File: src/rtl/mips_pkg.sv
// Shared encodings for the multicycle MIPS control unit.
package mips_pkg;

    localparam logic [2:0] ALU_ADD = 3'b000;
    localparam logic [2:0] ALU_SUB = 3'b001;
    localparam logic [2:0] ALU_AND = 3'b010;
    localparam logic [2:0] ALU_OR  = 3'b011;
    localparam logic [2:0] ALU_SLT = 3'b100;
    localparam logic [2:0] ALU_SW  = 3'b101;
    localparam logic [2:0] ALU_LW  = 3'b110;
    localparam logic [2:0] ALU_BEQ = 3'b111;

    localparam logic [5:0] OP_RTYPE = 6'b000000;
    localparam logic [5:0] OP_LW    = 6'b100011;
    localparam logic [5:0] OP_SW    = 6'b101011;
    localparam logic [5:0] OP_BEQ   = 6'b000100;
    localparam logic [5:0] OP_J     = 6'b000010;

    localparam logic [5:0] FN_ADD = 6'b100000;
    localparam logic [5:0] FN_SUB = 6'b100010;
    localparam logic [5:0] FN_AND = 6'b100100;
    localparam logic [5:0] FN_OR  = 6'b100101;
    localparam logic [5:0] FN_SLT = 6'b101010;

    localparam logic [1:0] SRCB_REG  = 2'b00;
    localparam logic [1:0] SRCB_FOUR = 2'b01;
    localparam logic [1:0] SRCB_IMM  = 2'b10;
    localparam logic [1:0] SRCB_IMM4 = 2'b11;

    localparam logic [1:0] PCS_ALU = 2'b00;
    localparam logic [1:0] PCS_OUT = 2'b01;
    localparam logic [1:0] PCS_JMP = 2'b10;

    typedef enum logic [3:0] {
        S_FETCH,
        S_DECODE,
        S_EXEC_R,
        S_RTYPE_WB,
        S_MEMADR,
        S_MEMRD,
        S_MEMWB,
        S_MEMWR,
        S_BRANCH,
        S_JUMP,
        S_ILLEGAL
    } state_e;

endpackage

File: src/rtl/mips_alu_dec.sv
// R-type Funct to ALU control decode with a legality flag.
module mips_alu_dec
    import mips_pkg::*;
(
    input  logic [5:0] i_funct,
    output logic [2:0] o_alu_ctrl,
    output logic       o_legal
);

    always_comb begin
        o_alu_ctrl = ALU_ADD;
        o_legal    = 1'b1;
        case (i_funct)
            FN_ADD:  o_alu_ctrl = ALU_ADD;
            FN_SUB:  o_alu_ctrl = ALU_SUB;
            FN_AND:  o_alu_ctrl = ALU_AND;
            FN_OR:   o_alu_ctrl = ALU_OR;
            FN_SLT:  o_alu_ctrl = ALU_SLT;
            default: o_legal    = 1'b0;
        endcase
    end

endmodule

File: src/rtl/mips_mc_ctrl.sv
// Multicycle MIPS control FSM with memory handshake,
// retire counter and sticky error flags.
module mips_mc_ctrl
    import mips_pkg::*;
#(
    parameter int WAIT_LIMIT = 255,
    parameter int CNT_W      = 32
) (
    input  logic             Clk,
    input  logic             Rst_n,
    input  logic [5:0]       Opcode,
    input  logic [5:0]       Funct,
    input  logic             MemReady,
    output logic [2:0]       ControlSignal,
    output logic             ALUSrcA,
    output logic [1:0]       ALUSrcB,
    output logic             IorD,
    output logic             MemRead,
    output logic             MemWrite,
    output logic             IRWrite,
    output logic             PCWrite,
    output logic             PCWriteCond,
    output logic [1:0]       PCSource,
    output logic             RegDst,
    output logic             MemToReg,
    output logic             RegWrite,
    output logic             InstrDone,
    output logic [CNT_W-1:0] InstrCount,
    output logic             IllegalOp,
    output logic             BusError
);

    localparam int WCW = $clog2(WAIT_LIMIT + 1);

    state_e           r_state;
    state_e           w_next;
    logic [WCW-1:0]   r_wait;
    logic [CNT_W-1:0] r_count;
    logic             r_illegal;
    logic             r_buserr;
    logic             w_wait_st;
    logic             w_limit;
    logic             w_timeout;
    logic [2:0]       w_fn_ctrl;
    logic             w_fn_legal;

    mips_alu_dec u_alu_dec (
        .i_funct    (Funct),
        .o_alu_ctrl (w_fn_ctrl),
        .o_legal    (w_fn_legal)
    );

    assign w_wait_st = r_state inside {S_FETCH, S_MEMRD, S_MEMWR};
    assign w_limit   = (r_wait == WCW'(WAIT_LIMIT));
    assign w_timeout = w_wait_st && w_limit && !MemReady;

    assign InstrCount = r_count;
    assign IllegalOp  = r_illegal;
    assign BusError   = r_buserr;

    always_comb begin
        w_next        = r_state;
        ControlSignal = ALU_ADD;
        ALUSrcA       = 1'b0;
        ALUSrcB       = SRCB_REG;
        IorD          = 1'b0;
        MemRead       = 1'b0;
        MemWrite      = 1'b0;
        IRWrite       = 1'b0;
        PCWrite       = 1'b0;
        PCWriteCond   = 1'b0;
        PCSource      = PCS_ALU;
        RegDst        = 1'b0;
        MemToReg      = 1'b0;
        RegWrite      = 1'b0;
        InstrDone     = 1'b0;
        // Outputs stay quiet while reset is held, even though
        // the state register already points at FETCH.
        if (Rst_n) begin
            case (r_state)
                S_FETCH: begin
                    ALUSrcB = SRCB_FOUR;
                    MemRead = !w_limit;
                    if (MemReady) begin
                        IRWrite = 1'b1;
                        PCWrite = 1'b1;
                        w_next  = S_DECODE;
                    end
                end
                S_DECODE: begin
                    ALUSrcB = SRCB_IMM4;
                    case (Opcode)
                        OP_RTYPE:     w_next = S_EXEC_R;
                        OP_LW, OP_SW: w_next = S_MEMADR;
                        OP_BEQ:       w_next = S_BRANCH;
                        OP_J:         w_next = S_JUMP;
                        default:      w_next = S_ILLEGAL;
                    endcase
                end
                S_EXEC_R: begin
                    ALUSrcA       = 1'b1;
                    ControlSignal = w_fn_ctrl;
                    w_next = w_fn_legal ? S_RTYPE_WB : S_ILLEGAL;
                end
                S_RTYPE_WB: begin
                    RegWrite  = 1'b1;
                    RegDst    = 1'b1;
                    InstrDone = 1'b1;
                    w_next    = S_FETCH;
                end
                S_MEMADR: begin
                    ALUSrcA = 1'b1;
                    ALUSrcB = SRCB_IMM;
                    if (Opcode == OP_SW) begin
                        ControlSignal = ALU_SW;
                        w_next        = S_MEMWR;
                    end else begin
                        ControlSignal = ALU_LW;
                        w_next        = S_MEMRD;
                    end
                end
                S_MEMRD: begin
                    IorD    = 1'b1;
                    MemRead = !w_limit;
                    if (MemReady)     w_next = S_MEMWB;
                    else if (w_limit) w_next = S_FETCH;
                end
                S_MEMWB: begin
                    RegWrite  = 1'b1;
                    MemToReg  = 1'b1;
                    InstrDone = 1'b1;
                    w_next    = S_FETCH;
                end
                S_MEMWR: begin
                    IorD     = 1'b1;
                    MemWrite = !w_limit;
                    if (MemReady) begin
                        InstrDone = 1'b1;
                        w_next    = S_FETCH;
                    end else if (w_limit) begin
                        w_next = S_FETCH;
                    end
                end
                S_BRANCH: begin
                    ALUSrcA       = 1'b1;
                    ControlSignal = ALU_BEQ;
                    PCWriteCond   = 1'b1;
                    PCSource      = PCS_OUT;
                    InstrDone     = 1'b1;
                    w_next        = S_FETCH;
                end
                S_JUMP: begin
                    PCWrite   = 1'b1;
                    PCSource  = PCS_JMP;
                    InstrDone = 1'b1;
                    w_next    = S_FETCH;
                end
                default: w_next = S_FETCH;
            endcase
        end
    end

    always_ff @(posedge Clk or negedge Rst_n) begin
        if (!Rst_n) begin
            r_state   <= S_FETCH;
            r_wait    <= '0;
            r_count   <= '0;
            r_illegal <= 1'b0;
            r_buserr  <= 1'b0;
        end else begin
            r_state <= w_next;
            if (w_wait_st && !MemReady && !w_limit)
                r_wait <= r_wait + 1'b1;
            else
                r_wait <= '0;
            if (InstrDone)
                r_count <= r_count + 1'b1;
            if (r_state == S_ILLEGAL)
                r_illegal <= 1'b1;
            if (w_timeout)
                r_buserr <= 1'b1;
        end
    end

endmodule
File: config.mk
export PLATFORM = ihp-sg13g2
export DESIGN_NAME = mips_mc_ctrl
export DESIGN_NICKNAME = d
export VERILOG_FILES = /design/src/rtl/mips_pkg.sv /design/src/rtl/mips_alu_dec.sv /design/src/rtl/mips_mc_ctrl.sv
export SDC_FILE = /design/constraint.sdc
export NUM_CORES = 1
export LEC_CHECK = 0
export BUFFER_PORTS_ARGS = -buffer_cell sg13g2_buf_2
export CAP_MARGIN = 20
export CORE_AREA = 20 20 147 150
export CTS_BUF_LIST = sg13g2_buf_8
export DETAILED_ROUTE_END_ITERATION = 6
export DIE_AREA = 0 0 167 170
export GPL_ROUTABILITY_DRIVEN = 0
export PLACE_DENSITY = 0.6
export SLEW_MARGIN = 20
export SYNTH_ARGS = -nofsm -noshare
export SYNTH_HDL_FRONTEND = slang
export SYNTH_HIERARCHICAL = 1
export SYNTH_SLANG_ARGS = --single-unit
File: constraint.sdc
create_clock -name Clk -period 1.5 [get_ports Clk]
set_clock_uncertainty 0.15 [all_clocks]
set_input_delay 0.3 -clock Clk [delete_from_list [all_inputs] [get_ports Clk]]
set_output_delay 0.3 -clock Clk [all_outputs]
set_load 0.05 [all_outputs]
==> out/metrics.cfg, run 1 <==
[worst_setup_path]
crit_start = Funct[0]
crit_required_ns = 1.05
r2r_cells = 8
cp-end-kind = primary output
slowest_stage = mux2_1
worstSetupStartpointType = primary input
path_max_fanout = 3
reg2reg_from = r_state[1]
worstPathCellList = buf_16, nand2b_1, mux2_1, nor3_2, a21oi_1, nand2b_1, a21oi_2, buf_8
critPathMaxStageDelay_ns = 0.15
crit_type = in -> out
crit_path_frequent_cell = nand2b_1
crit_arrival_ns = 1.05

[layout]
diodes = 0
final_cell_mix = buf_2, buf_1, dfrbpq_1
stdcell_area_mm2 = 0.00618
final_nets = 413
post-route-util_pct = 39.1
fillCellCount = 1027
area_delta_synth_final_pct = 31.3
drive_above_1_share_pct = 29.8
final_common_cell = buf_2

[place]
place_hpwl_um = 7660
portBuffers = 66
dpl_cell_area_mm2 = 0.00559

[pwr]
p_int_mw = 2.74
powerDensity_mw_per_mm2 = 623
p_clk_share_pct = 19.8
vdd_drop_max_uv = 8670
seqPwrFrac_pct = 50.8
p_sw_mw = 1.11
comb_power_share_pct = 29.4
p_leak_nw = 633
switching_share_pct = 28.9
power.total_mw = 3.85

[timing]
maxSlewHeadroom_pct = 90.5
setup-tns-final_ns = 0
finalHoldViolCount = 0
fmax_mhz = 669
tightest_slew_ns = 0.239
period_share_pct = 99.7
min_period_ns = 1.50
drv_slew = 0
drv_fanout = 0
fin_hold_ws_ns = 0.130
rsz0062_at_grt = true
setup_viol = 0

[global_route]
grtUsagemetal3_pct = 7.83
grt_max_degree = 9
antenna_found_initial = 0
grtUsagemetal4_pct = 0
grtUsagemetal2_pct = 11.0
grt_pass1_vias = 2432
overflow = 0
grt_first_pass_wirelength_um = 15300
busiest_layer = Metal2
grt.total_usage_pct = 4.62

[routing]
metal2_length_um = 4940
dr.first_iter.drc_count = 94
wire_per_inst_um = 23.9
dr_total_vias = 2309
routed_wl_um = 9630
dr_wl_metal4_um = 79
dr.pass1.iters = 4
ant_nets = 0
metal3_length_um = 4610
routed_via_density = 5.73
drc = 0

[clock_network]
cts_tree = done
root_buffer = buf_8
clock_latency_ns = 0.17
cts_max_level = 3
cts_buffers = 9
clock-sinks = 46
cts_buffer_depth = 2
cts.reportedPaths.clkPinSlew_ns = 0.03

[logic_synthesis]
syn_nets = 295
ys_warn_count = 4
syn_inst = 280
avgSynthCellArea_um2 = 16.8
synth_cell_type_count = 34
syn_area_mm2 = 0.00470
synth_top_flop_cell = dfrbpq_1
synth_seq_area_share_pct = 47.9
ys_ff_latch = 46

[flow_run]
cap_viol_max_count = 0

[min_path]
hold_start = BusError
min_path_type = reg -> reg
min_path_cells = 1

[floorplanning]
die_h_um = 170
num_rows = 33
fp.dieW_um = 167
start_util_pct = 29.8
dieArea_mm2 = 0.0284
num_tap_cells = 0
pin_count = 67
core-area_mm2 = 0.0158

[run_status]
outcome = completed

-- stage by stage --
stage,cells,setup slack [ns]
after global placement,379,-0.0271
after detailed placement,379,-0.0405
after global routing,403,-0.0487
after CTS,398,-0.0194
after floorplan,280,-0.178
final,403,0.00421
-- Yosys cell counts, types with 4 or more instances --
master | instances | share of area, %
buf_1 | 7 | 1.1
nand3_1 | 20 | 3.9
or2_1 | 4 | 0.77
and4_1 | 10 | 3.1
nand3b_1 | 5 | 1.3
nor4_1 | 6 | 1.4
nand2_1 | 17 | 2.6
nor3_1 | 12 | 2.3
nand4_1 | 13 | 3.0
inv_1 | 13 | 1.5
a21oi_1 | 11 | 2.1
xor2_1 | 13 | 4.0
and2_1 | 9 | 1.7
xnor2_1 | 28 | 8.6
nand2b_1 | 6 | 1.2
dfrbpq_1 | 46 | 48
nor2_1 | 20 | 3.1
o21ai_1 | 9 | 1.7
nor2b_1 | 8 | 1.5
-- final cells by class --
class                      instances  area (um^2)  share of cell area, %
clock inverter                     7         38.1                  0.617
inverter                          14         90.7                   1.47
timing repair buffer             118         1200                   19.4
sequential                        46         2270                   36.7
multi-input combinational        209         2370                   38.3
clock buffer                       9          212                   3.44
-- critical path, delay by kind of cell --
family | cells | cell delay (ns)
AOI/OAI and AO/OA | 2 | 0.15
buffers and inverters | 2 | 0.16
muxes | 1 | 0.15
and+or+nand+nor | 3 | 0.28
-- logic make-up (layout without fill, tap and decap cells) --
logic type / after synthesis / in the layout / synth area share (%)
compound gates: 27 / 27 / 5.82
mux: 2 / 2 / 0.771
xor+xnor: 41 / 41 / 12.6
flops: 46 / 46 / 47.9
simple gates: 139 / 139 / 28.5
buf+inv: 25 / 148 / 4.32
-- power groups by stage --
stage	sequential [mW]	combinational, mW	clock, mW
global placement	1.94	0.993	0
CTS	1.94	1.05	0.787
floorplan	2.02	0.618	0
detailed placement	1.94	1.00	0
global route	1.97	1.21	0.834
finish	1.95	1.13	0.761
-- state kept, by name (all words and copies together), names as in the netlist --
name / flops
r_state: 4
BusError: 1
IllegalOp: 1
r_wait: 8
InstrCount: 32
-- final timing paths --
kind                                         end  slack [ns]
worst max register to register    InstrCount[31]        0.10
max in group asynchronous         InstrCount[26]        0.37
min in group asynchronous              r_wait[4]        0.27
worst max-delay path            ControlSignal[0]       0.004
worst min register to register          BusError        0.13
worst min-delay path                    BusError        0.13
-- layer usage --
metal   vias up  share of wire (%)
Metal1     1246                  -
Metal2     1047                 51
Metal3       16                 48
Metal4        0               0.82
Metal5        -                  0
-- repair_timing --
item                                    in CTS  in global routing
pin swaps                                    5                 14
setup buffers                                3                  5
resized for setup                           22                 24
hold buffers                                 0                  0
endpoints found under the setup margin      15                 22
cloned                                       0                  0
(Power assumes the default switching activity.)
==> run 2, diff against run 1 <==
--- a/config.mk
+++ b/config.mk
@@ -7,12 +7,14 @@
 export LEC_CHECK = 0
 export BUFFER_PORTS_ARGS = -buffer_cell sg13g2_buf_2
 export CAP_MARGIN = 20
-export CORE_AREA = 20 20 147 150
+export CELL_PAD_IN_SITES_DETAIL_PLACEMENT = 0
+export CELL_PAD_IN_SITES_GLOBAL_PLACEMENT = 1
+export CORE_AREA = 24 24 151 154
 export CTS_BUF_LIST = sg13g2_buf_8
 export DETAILED_ROUTE_END_ITERATION = 6
-export DIE_AREA = 0 0 167 170
+export DIE_AREA = 0 0 175 178
 export GPL_ROUTABILITY_DRIVEN = 0
-export PLACE_DENSITY = 0.6
+export PLACE_DENSITY = 0.7
 export SLEW_MARGIN = 20
 export SYNTH_ARGS = -nofsm -noshare
 export SYNTH_HDL_FRONTEND = slang
==> run 2 against run 1 <==
Net effect:
- die area rose by 9.7%
- critical path depth rose by 1
- total power rose by 0.65%
- sequential share of layout area fell by 0.30 points
- clock-buffer cell count did not move
- register-to-register slack improved by 0.03 ns
- worst setup slack improved by 0.0060 ns
- utilization rose by 0.32 points
- critical path type unchanged
==> out/metrics.cfg, run 2 (synthesized netlist as in run 1, its figures left out) <==
[run_status]
outcome = completed

[pwr]
p_clk_share_pct = 19.9
p_sw_mw = 1.12
comb_power_share_pct = 30.0
powerDensity_mw_per_mm2 = 622
vdd_drop_max_uv = 7090
seqPwrFrac_pct = 50.1
p_int_mw = 2.75
power.total_mw = 3.87
switching_share_pct = 28.9
p_leak_nw = 631

[place]
placed_cells = 381
portBuffers = 66
place_hpwl_um = 8050
dpl_cell_area_mm2 = 0.00561
pre_cts_ws_ns = -0.0572

[layout]
drive_above_1_share_pct = 31.1
post-route-util_pct = 39.4
area_delta_synth_final_pct = 32.4
final_cell_mix = buf_2, buf_1, dfrbpq_1
final_nets = 421
final_common_cell = buf_2
final_cells = 411
diodes = 0
stdcell_area_mm2 = 0.00623
largest_register_ffs = 32

[global_route]
grt_first_pass_wirelength_um = 15400
overflow = 0
grt_max_degree = 9
grt_pass1_vias = 2432
grtUsagemetal2_pct = 10.5
antenna_found_initial = 0
grt.total_usage_pct = 4.32
grtUsagemetal4_pct = 0
busiest_layer = Metal2
grtUsagemetal3_pct = 7.14

[clock_network]
cts_buffer_depth = 2
clock_latency_ns = 0.17
clock-sinks = 46
cts.reportedPaths.clkPinSlew_ns = 0.03
cts_tree = done
cts_max_level = 3
root_buffer = buf_8
cts_buffers = 9

[routing]
ant_nets = 0
routed_wl_um = 10000
dr_total_vias = 2304
routed_via_density = 5.61
wire_per_inst_um = 24.3
drc = 0
dr.first_iter.drc_count = 69
dr.pass1.iters = 4

[timing]
min_period_ns = 1.49
drv_slew = 0
tightest_slew_ns = 0.247
setup_viol = 0
worst_slack_ns = 0.0103
fmax_mhz = 671
rsz0062_at_grt = true
period_share_pct = 99.3
drv_fanout = 0
fin_hold_ws_ns = 0.127
maxSlewHeadroom_pct = 90.2
finalHoldViolCount = 0
setup-tns-final_ns = 0

[worst_setup_path]
crit_path_frequent_cell = nand2b_1
r2r_cells = 6
reg2reg_from = InstrCount[4]
path_max_fanout = 2
worstPathCellList = buf_16, buf_2, nand2b_1, mux2_1, nor3_2, a21oi_1, nand2b_1, a21oi_2, buf_8
crit_arrival_ns = 1.04
rrSetupSlack_ns = 0.13
cp_num_buf_inv = 3
r2r_end = InstrCount[26]
cp-end-kind = primary output
slowest_stage = mux2_1
critPathMaxStageDelay_ns = 0.13
worstSetupStartpointType = primary input
crit_required_ns = 1.05
crit_type = in -> out
crit_family = simple AND/OR/NAND/NOR gates

[floorplanning]
num_rows = 33
fp.dieW_um = 175
pin_count = 67
core-area_mm2 = 0.0158
start_util_pct = 29.8
dieArea_mm2 = 0.0312
die_h_um = 178
num_tap_cells = 0

[min_path]
min_path_cells = 1
hold_start = InstrCount[31]
min_path_type = reg -> reg
min_to = InstrCount[31]

[flow_run]
cap_viol_max_count = 0

## run 2: worst max-delay path by stage
stage / startpoint / cells after the start / end
6_report: Funct[0] / 9 / ControlSignal[0]
5_1_grt: Funct[0] / 8 / ControlSignal[0]
4_1_cts: Funct[0] / 8 / ControlSignal[2]
3_5_place_dp: Funct[0] / 8 / ControlSignal[2]
3_3_place_gp: Funct[0] / 8 / ControlSignal[2]
2_1_floorplan: r_state[3] / 4 / PCWrite
## run 2: power by group through the flow
stage | clock network, mW | registers [mW] | logic, mW
floorplan | 0 | 2.02 | 0.618
global placement | 0 | 1.95 | 1.00
detailed placement | 0 | 1.95 | 1.00
CTS | 0.786 | 1.95 | 1.05
global route | 0.840 | 1.95 | 1.25
finish | 0.771 | 1.94 | 1.16
## run 2: worst reg2reg max path: stages (launching register included)
cell and delay (ns):
dfrbpq_1 0.24, and4_2 0.23, nand4_1 0.15, a21oi_2 0.09
buf_2 0.13, nand4_1 0.15, xnor2_1 0.11
## run 2: cell type report
type / count / area (um^2)
clock buffers: 9 / 212
clock inverters: 7 / 38.1
fillers: 1015 / 9580
inverters: 14 / 90.7
multi-input cells: 209 / 2370
flip-flops and latches: 46 / 2270
repair buffers: 126 / 1250
## run 2: metal layers
| metal | vias up | wire, um | share of wire (%) |
|---|---|---|---|
| Metal3 | 18 | 4610 | 46 |
| Metal4 | 0 | 72 | 0.72 |
| Metal5 | - | 0 | 0 |
| Metal1 | 1265 | - | - |
| Metal2 | 1021 | 5310 | 53 |
## run 2: repair_timing
item                       in CTS  in global routing
setup endpoints to repair      15                 19
setup buffers                   3                 11
hold buffers                    0                  0
pin swaps                       6                 10
gates cloned                    0                  0
gates resized for setup        21                 25
==> run 3, diff against run 2 <==
--- a/config.mk
+++ b/config.mk
@@ -14,6 +14,7 @@
 export DETAILED_ROUTE_END_ITERATION = 6
 export DIE_AREA = 0 0 175 178
 export GPL_ROUTABILITY_DRIVEN = 0
+export GPL_TIMING_DRIVEN = 0
 export PLACE_DENSITY = 0.7
 export SLEW_MARGIN = 20
 export SYNTH_ARGS = -nofsm -noshare
==> run 3 against run 2 <==
Net effect:
- the run now ends with negative setup slack unresolved
- die area did not move
- fmax fell by 1.5%
- critical path depth fell by 3
- worst setup slack got worse by 0.023 ns
- global-route usage rose by 0.41 points
- utilization rose by 3.1 points
- design area rose by 7.9%
- first-iteration DRC count rose by 17%
- critical path type is now reg -> out
- largest cell class unchanged
- highest routed layer unchanged
==> out/metrics.cfg, run 3 (synthesized netlist as in run 1, its figures left out) <==
[routing]
highest_layer = Metal4
metal2_length_um = 5990
dr.pass1.iters = 6
routed_via_density = 5.77
dr_total_vias = 2406
dr.first_iter.drc_count = 81
routed_wl_um = 11200
wire_per_inst_um = 26.8
dr_wl_metal4_um = 150
ant_nets = 0
metal3_length_um = 5050
drc = 0

[timing]
period_share_pct = 101
worst_slack_ns = -0.0129
fmax_mhz = 661
fin_hold_ws_ns = 0.131
maxSlewHeadroom_pct = 90.0
setup_viol = 3
rsz0062_at_grt = true
drv_slew = 0
min_period_ns = 1.51
tightest_slew_ns = 0.250
finalHoldViolCount = 0
drv_fanout = 0

[worst_setup_path]
reg2reg_from = InstrCount[1]
cp_num_buf_inv = 3
path_max_fanout = 6
critPathMaxStageDelay_ns = 0.22
slowest_stage = and4_1
crit_required_ns = 1.05
r2r_cells = 9
crit_arrival_ns = 1.06
crit_type = reg -> out
crit_path_frequent_cell = buf_8
r2r_end = InstrCount[23]
rrSetupSlack_ns = 0.05
crit_family = simple AND/OR/NAND/NOR gates
cp-end-kind = primary output
worstPathCellList = buf_8, buf_16, nor2b_2, and4_1, or2_2, buf_8
worstSetupStartpointType = flop

[flow_run]
cap_viol_max_count = 0

[layout]
largest_register_ffs = 32
multi_input_area_mm2 = 0.00238
area_delta_synth_final_pct = 42.8
final_cell_mix = buf_2, buf_1, dfrbpq_1
final_common_cell = buf_2
drive_above_1_share_pct = 34.8
post-route-util_pct = 42.5
regArea_mm2 = 0.00227
fillCellCount = 965
final_nets = 427
diodes = 0

[place]
place_hpwl_um = 8140
portBuffers = 66

[pwr]
powerDensity_mw_per_mm2 = 616
vdd_drop_max_uv = 9260
p_leak_nw = 622

[global_route]
antenna_found_initial = 0
overflow = 0
grt.total_usage_pct = 4.72
grt_first_pass_wirelength_um = 16900
grt_max_degree = 9
grt_pass1_vias = 2526

[min_path]
min_path_type = reg -> reg
hold_start = BusError
min_path_cells = 1
min_to = BusError

[floorplanning]
dieArea_mm2 = 0.0312
die_h_um = 178
core-area_mm2 = 0.0158
fp.dieW_um = 175
num_tap_cells = 0
pin_count = 67
num_rows = 33
start_util_pct = 29.8

[clock_network]
clock_latency_ns = 0.18
cts_tree = done
cts_max_level = 3
cts_buffers = 9
clock-sinks = 46
cts_buffer_depth = 2
root_buffer = buf_8
cts.reportedPaths.clkPinSlew_ns = 0.03
holdBufCountCts = 0

[run_status]
violations = negative setup slack
outcome = finished, violations left

run 3: cell types whose count changed in the layout (fill, tap and decap cells not counted), sizes merged:
cell  before  now
buf      135  141
run 3: metrics by stage:
step	TNS (ns)	setup slack, ns	instance area (um^2)	std cells	total power [mW]
after global placement	-28.56	-0.797	5400	346	2.93
final	-0.0275	-0.0129	6720	417	4.14
after detailed placement	-29.64	-0.868	5520	363	2.96
after global routing	-0.726	-0.0917	6720	417	4.32
after floorplan	-0.310	-0.178	4800	280	2.64
after CTS	-0.161	-0.0494	6480	400	4.07
run 3: worst max path at each step:
| stage | start | endpoint | slack [ns] | cells past startpoint |
|---|---|---|---|---|
| 2_1_floorplan | r_state[3] | PCWrite | -0.18 | 4 |
| 3_3_place_gp | Rst_n | InstrDone | -0.80 | 6 |
| 3_5_place_dp | Rst_n | InstrDone | -0.87 | 10 |
| 4_1_cts | r_state[2] | MemRead | -0.05 | 7 |
| 5_1_grt | r_state[2] | ControlSignal[0] | -0.09 | 7 |
| 6_report | r_state[2] | RegWrite | -0.01 | 6 |
run 3: power by group:
part | switching, mW | internal (mW)
clock | 0.324 | 0.455
combinational | 0.787 | 0.646
sequential | 0.0941 | 1.83
total | 1.21 | 2.93
run 3: layer usage:
metal / vias to the layer above / global-route usage [%]
Metal5: - / 0
Metal4: 0 / 0
Metal3: 34 / 7.69
Metal2: 1093 / 11.7
Metal1: 1279 / -
run 3: worst reg2reg max path, stage by stage, from the launching register on:
cell	delay, ns
dfrbpq_2	0.21
and4_1	0.15
buf_2	0.09
buf_8	0.08
nand4_1	0.11
a21oi_2	0.12
buf_8	0.10
buf_8	0.07
nand3_1	0.10
xnor2_1	0.12
run 3: area by class of cell:
cell class / instances / area share (%)
buffer: 7 / 2.35
clock buffer: 9 / 3.16
clock inverter: 7 / 0.567
inverter: 14 / 1.54
multi-input combinational: 209 / 35.4
sequential: 46 / 33.7
timing repair buffer: 125 / 23.2
run 3: what timing repair did:
action | CTS | global route
pin swaps | 20 | 15
setup buffers | 26 | 22
setup endpoints to repair | 55 | 35
endpoints found under the hold margin | 0 | 0
gates resized for setup | 94 | 23
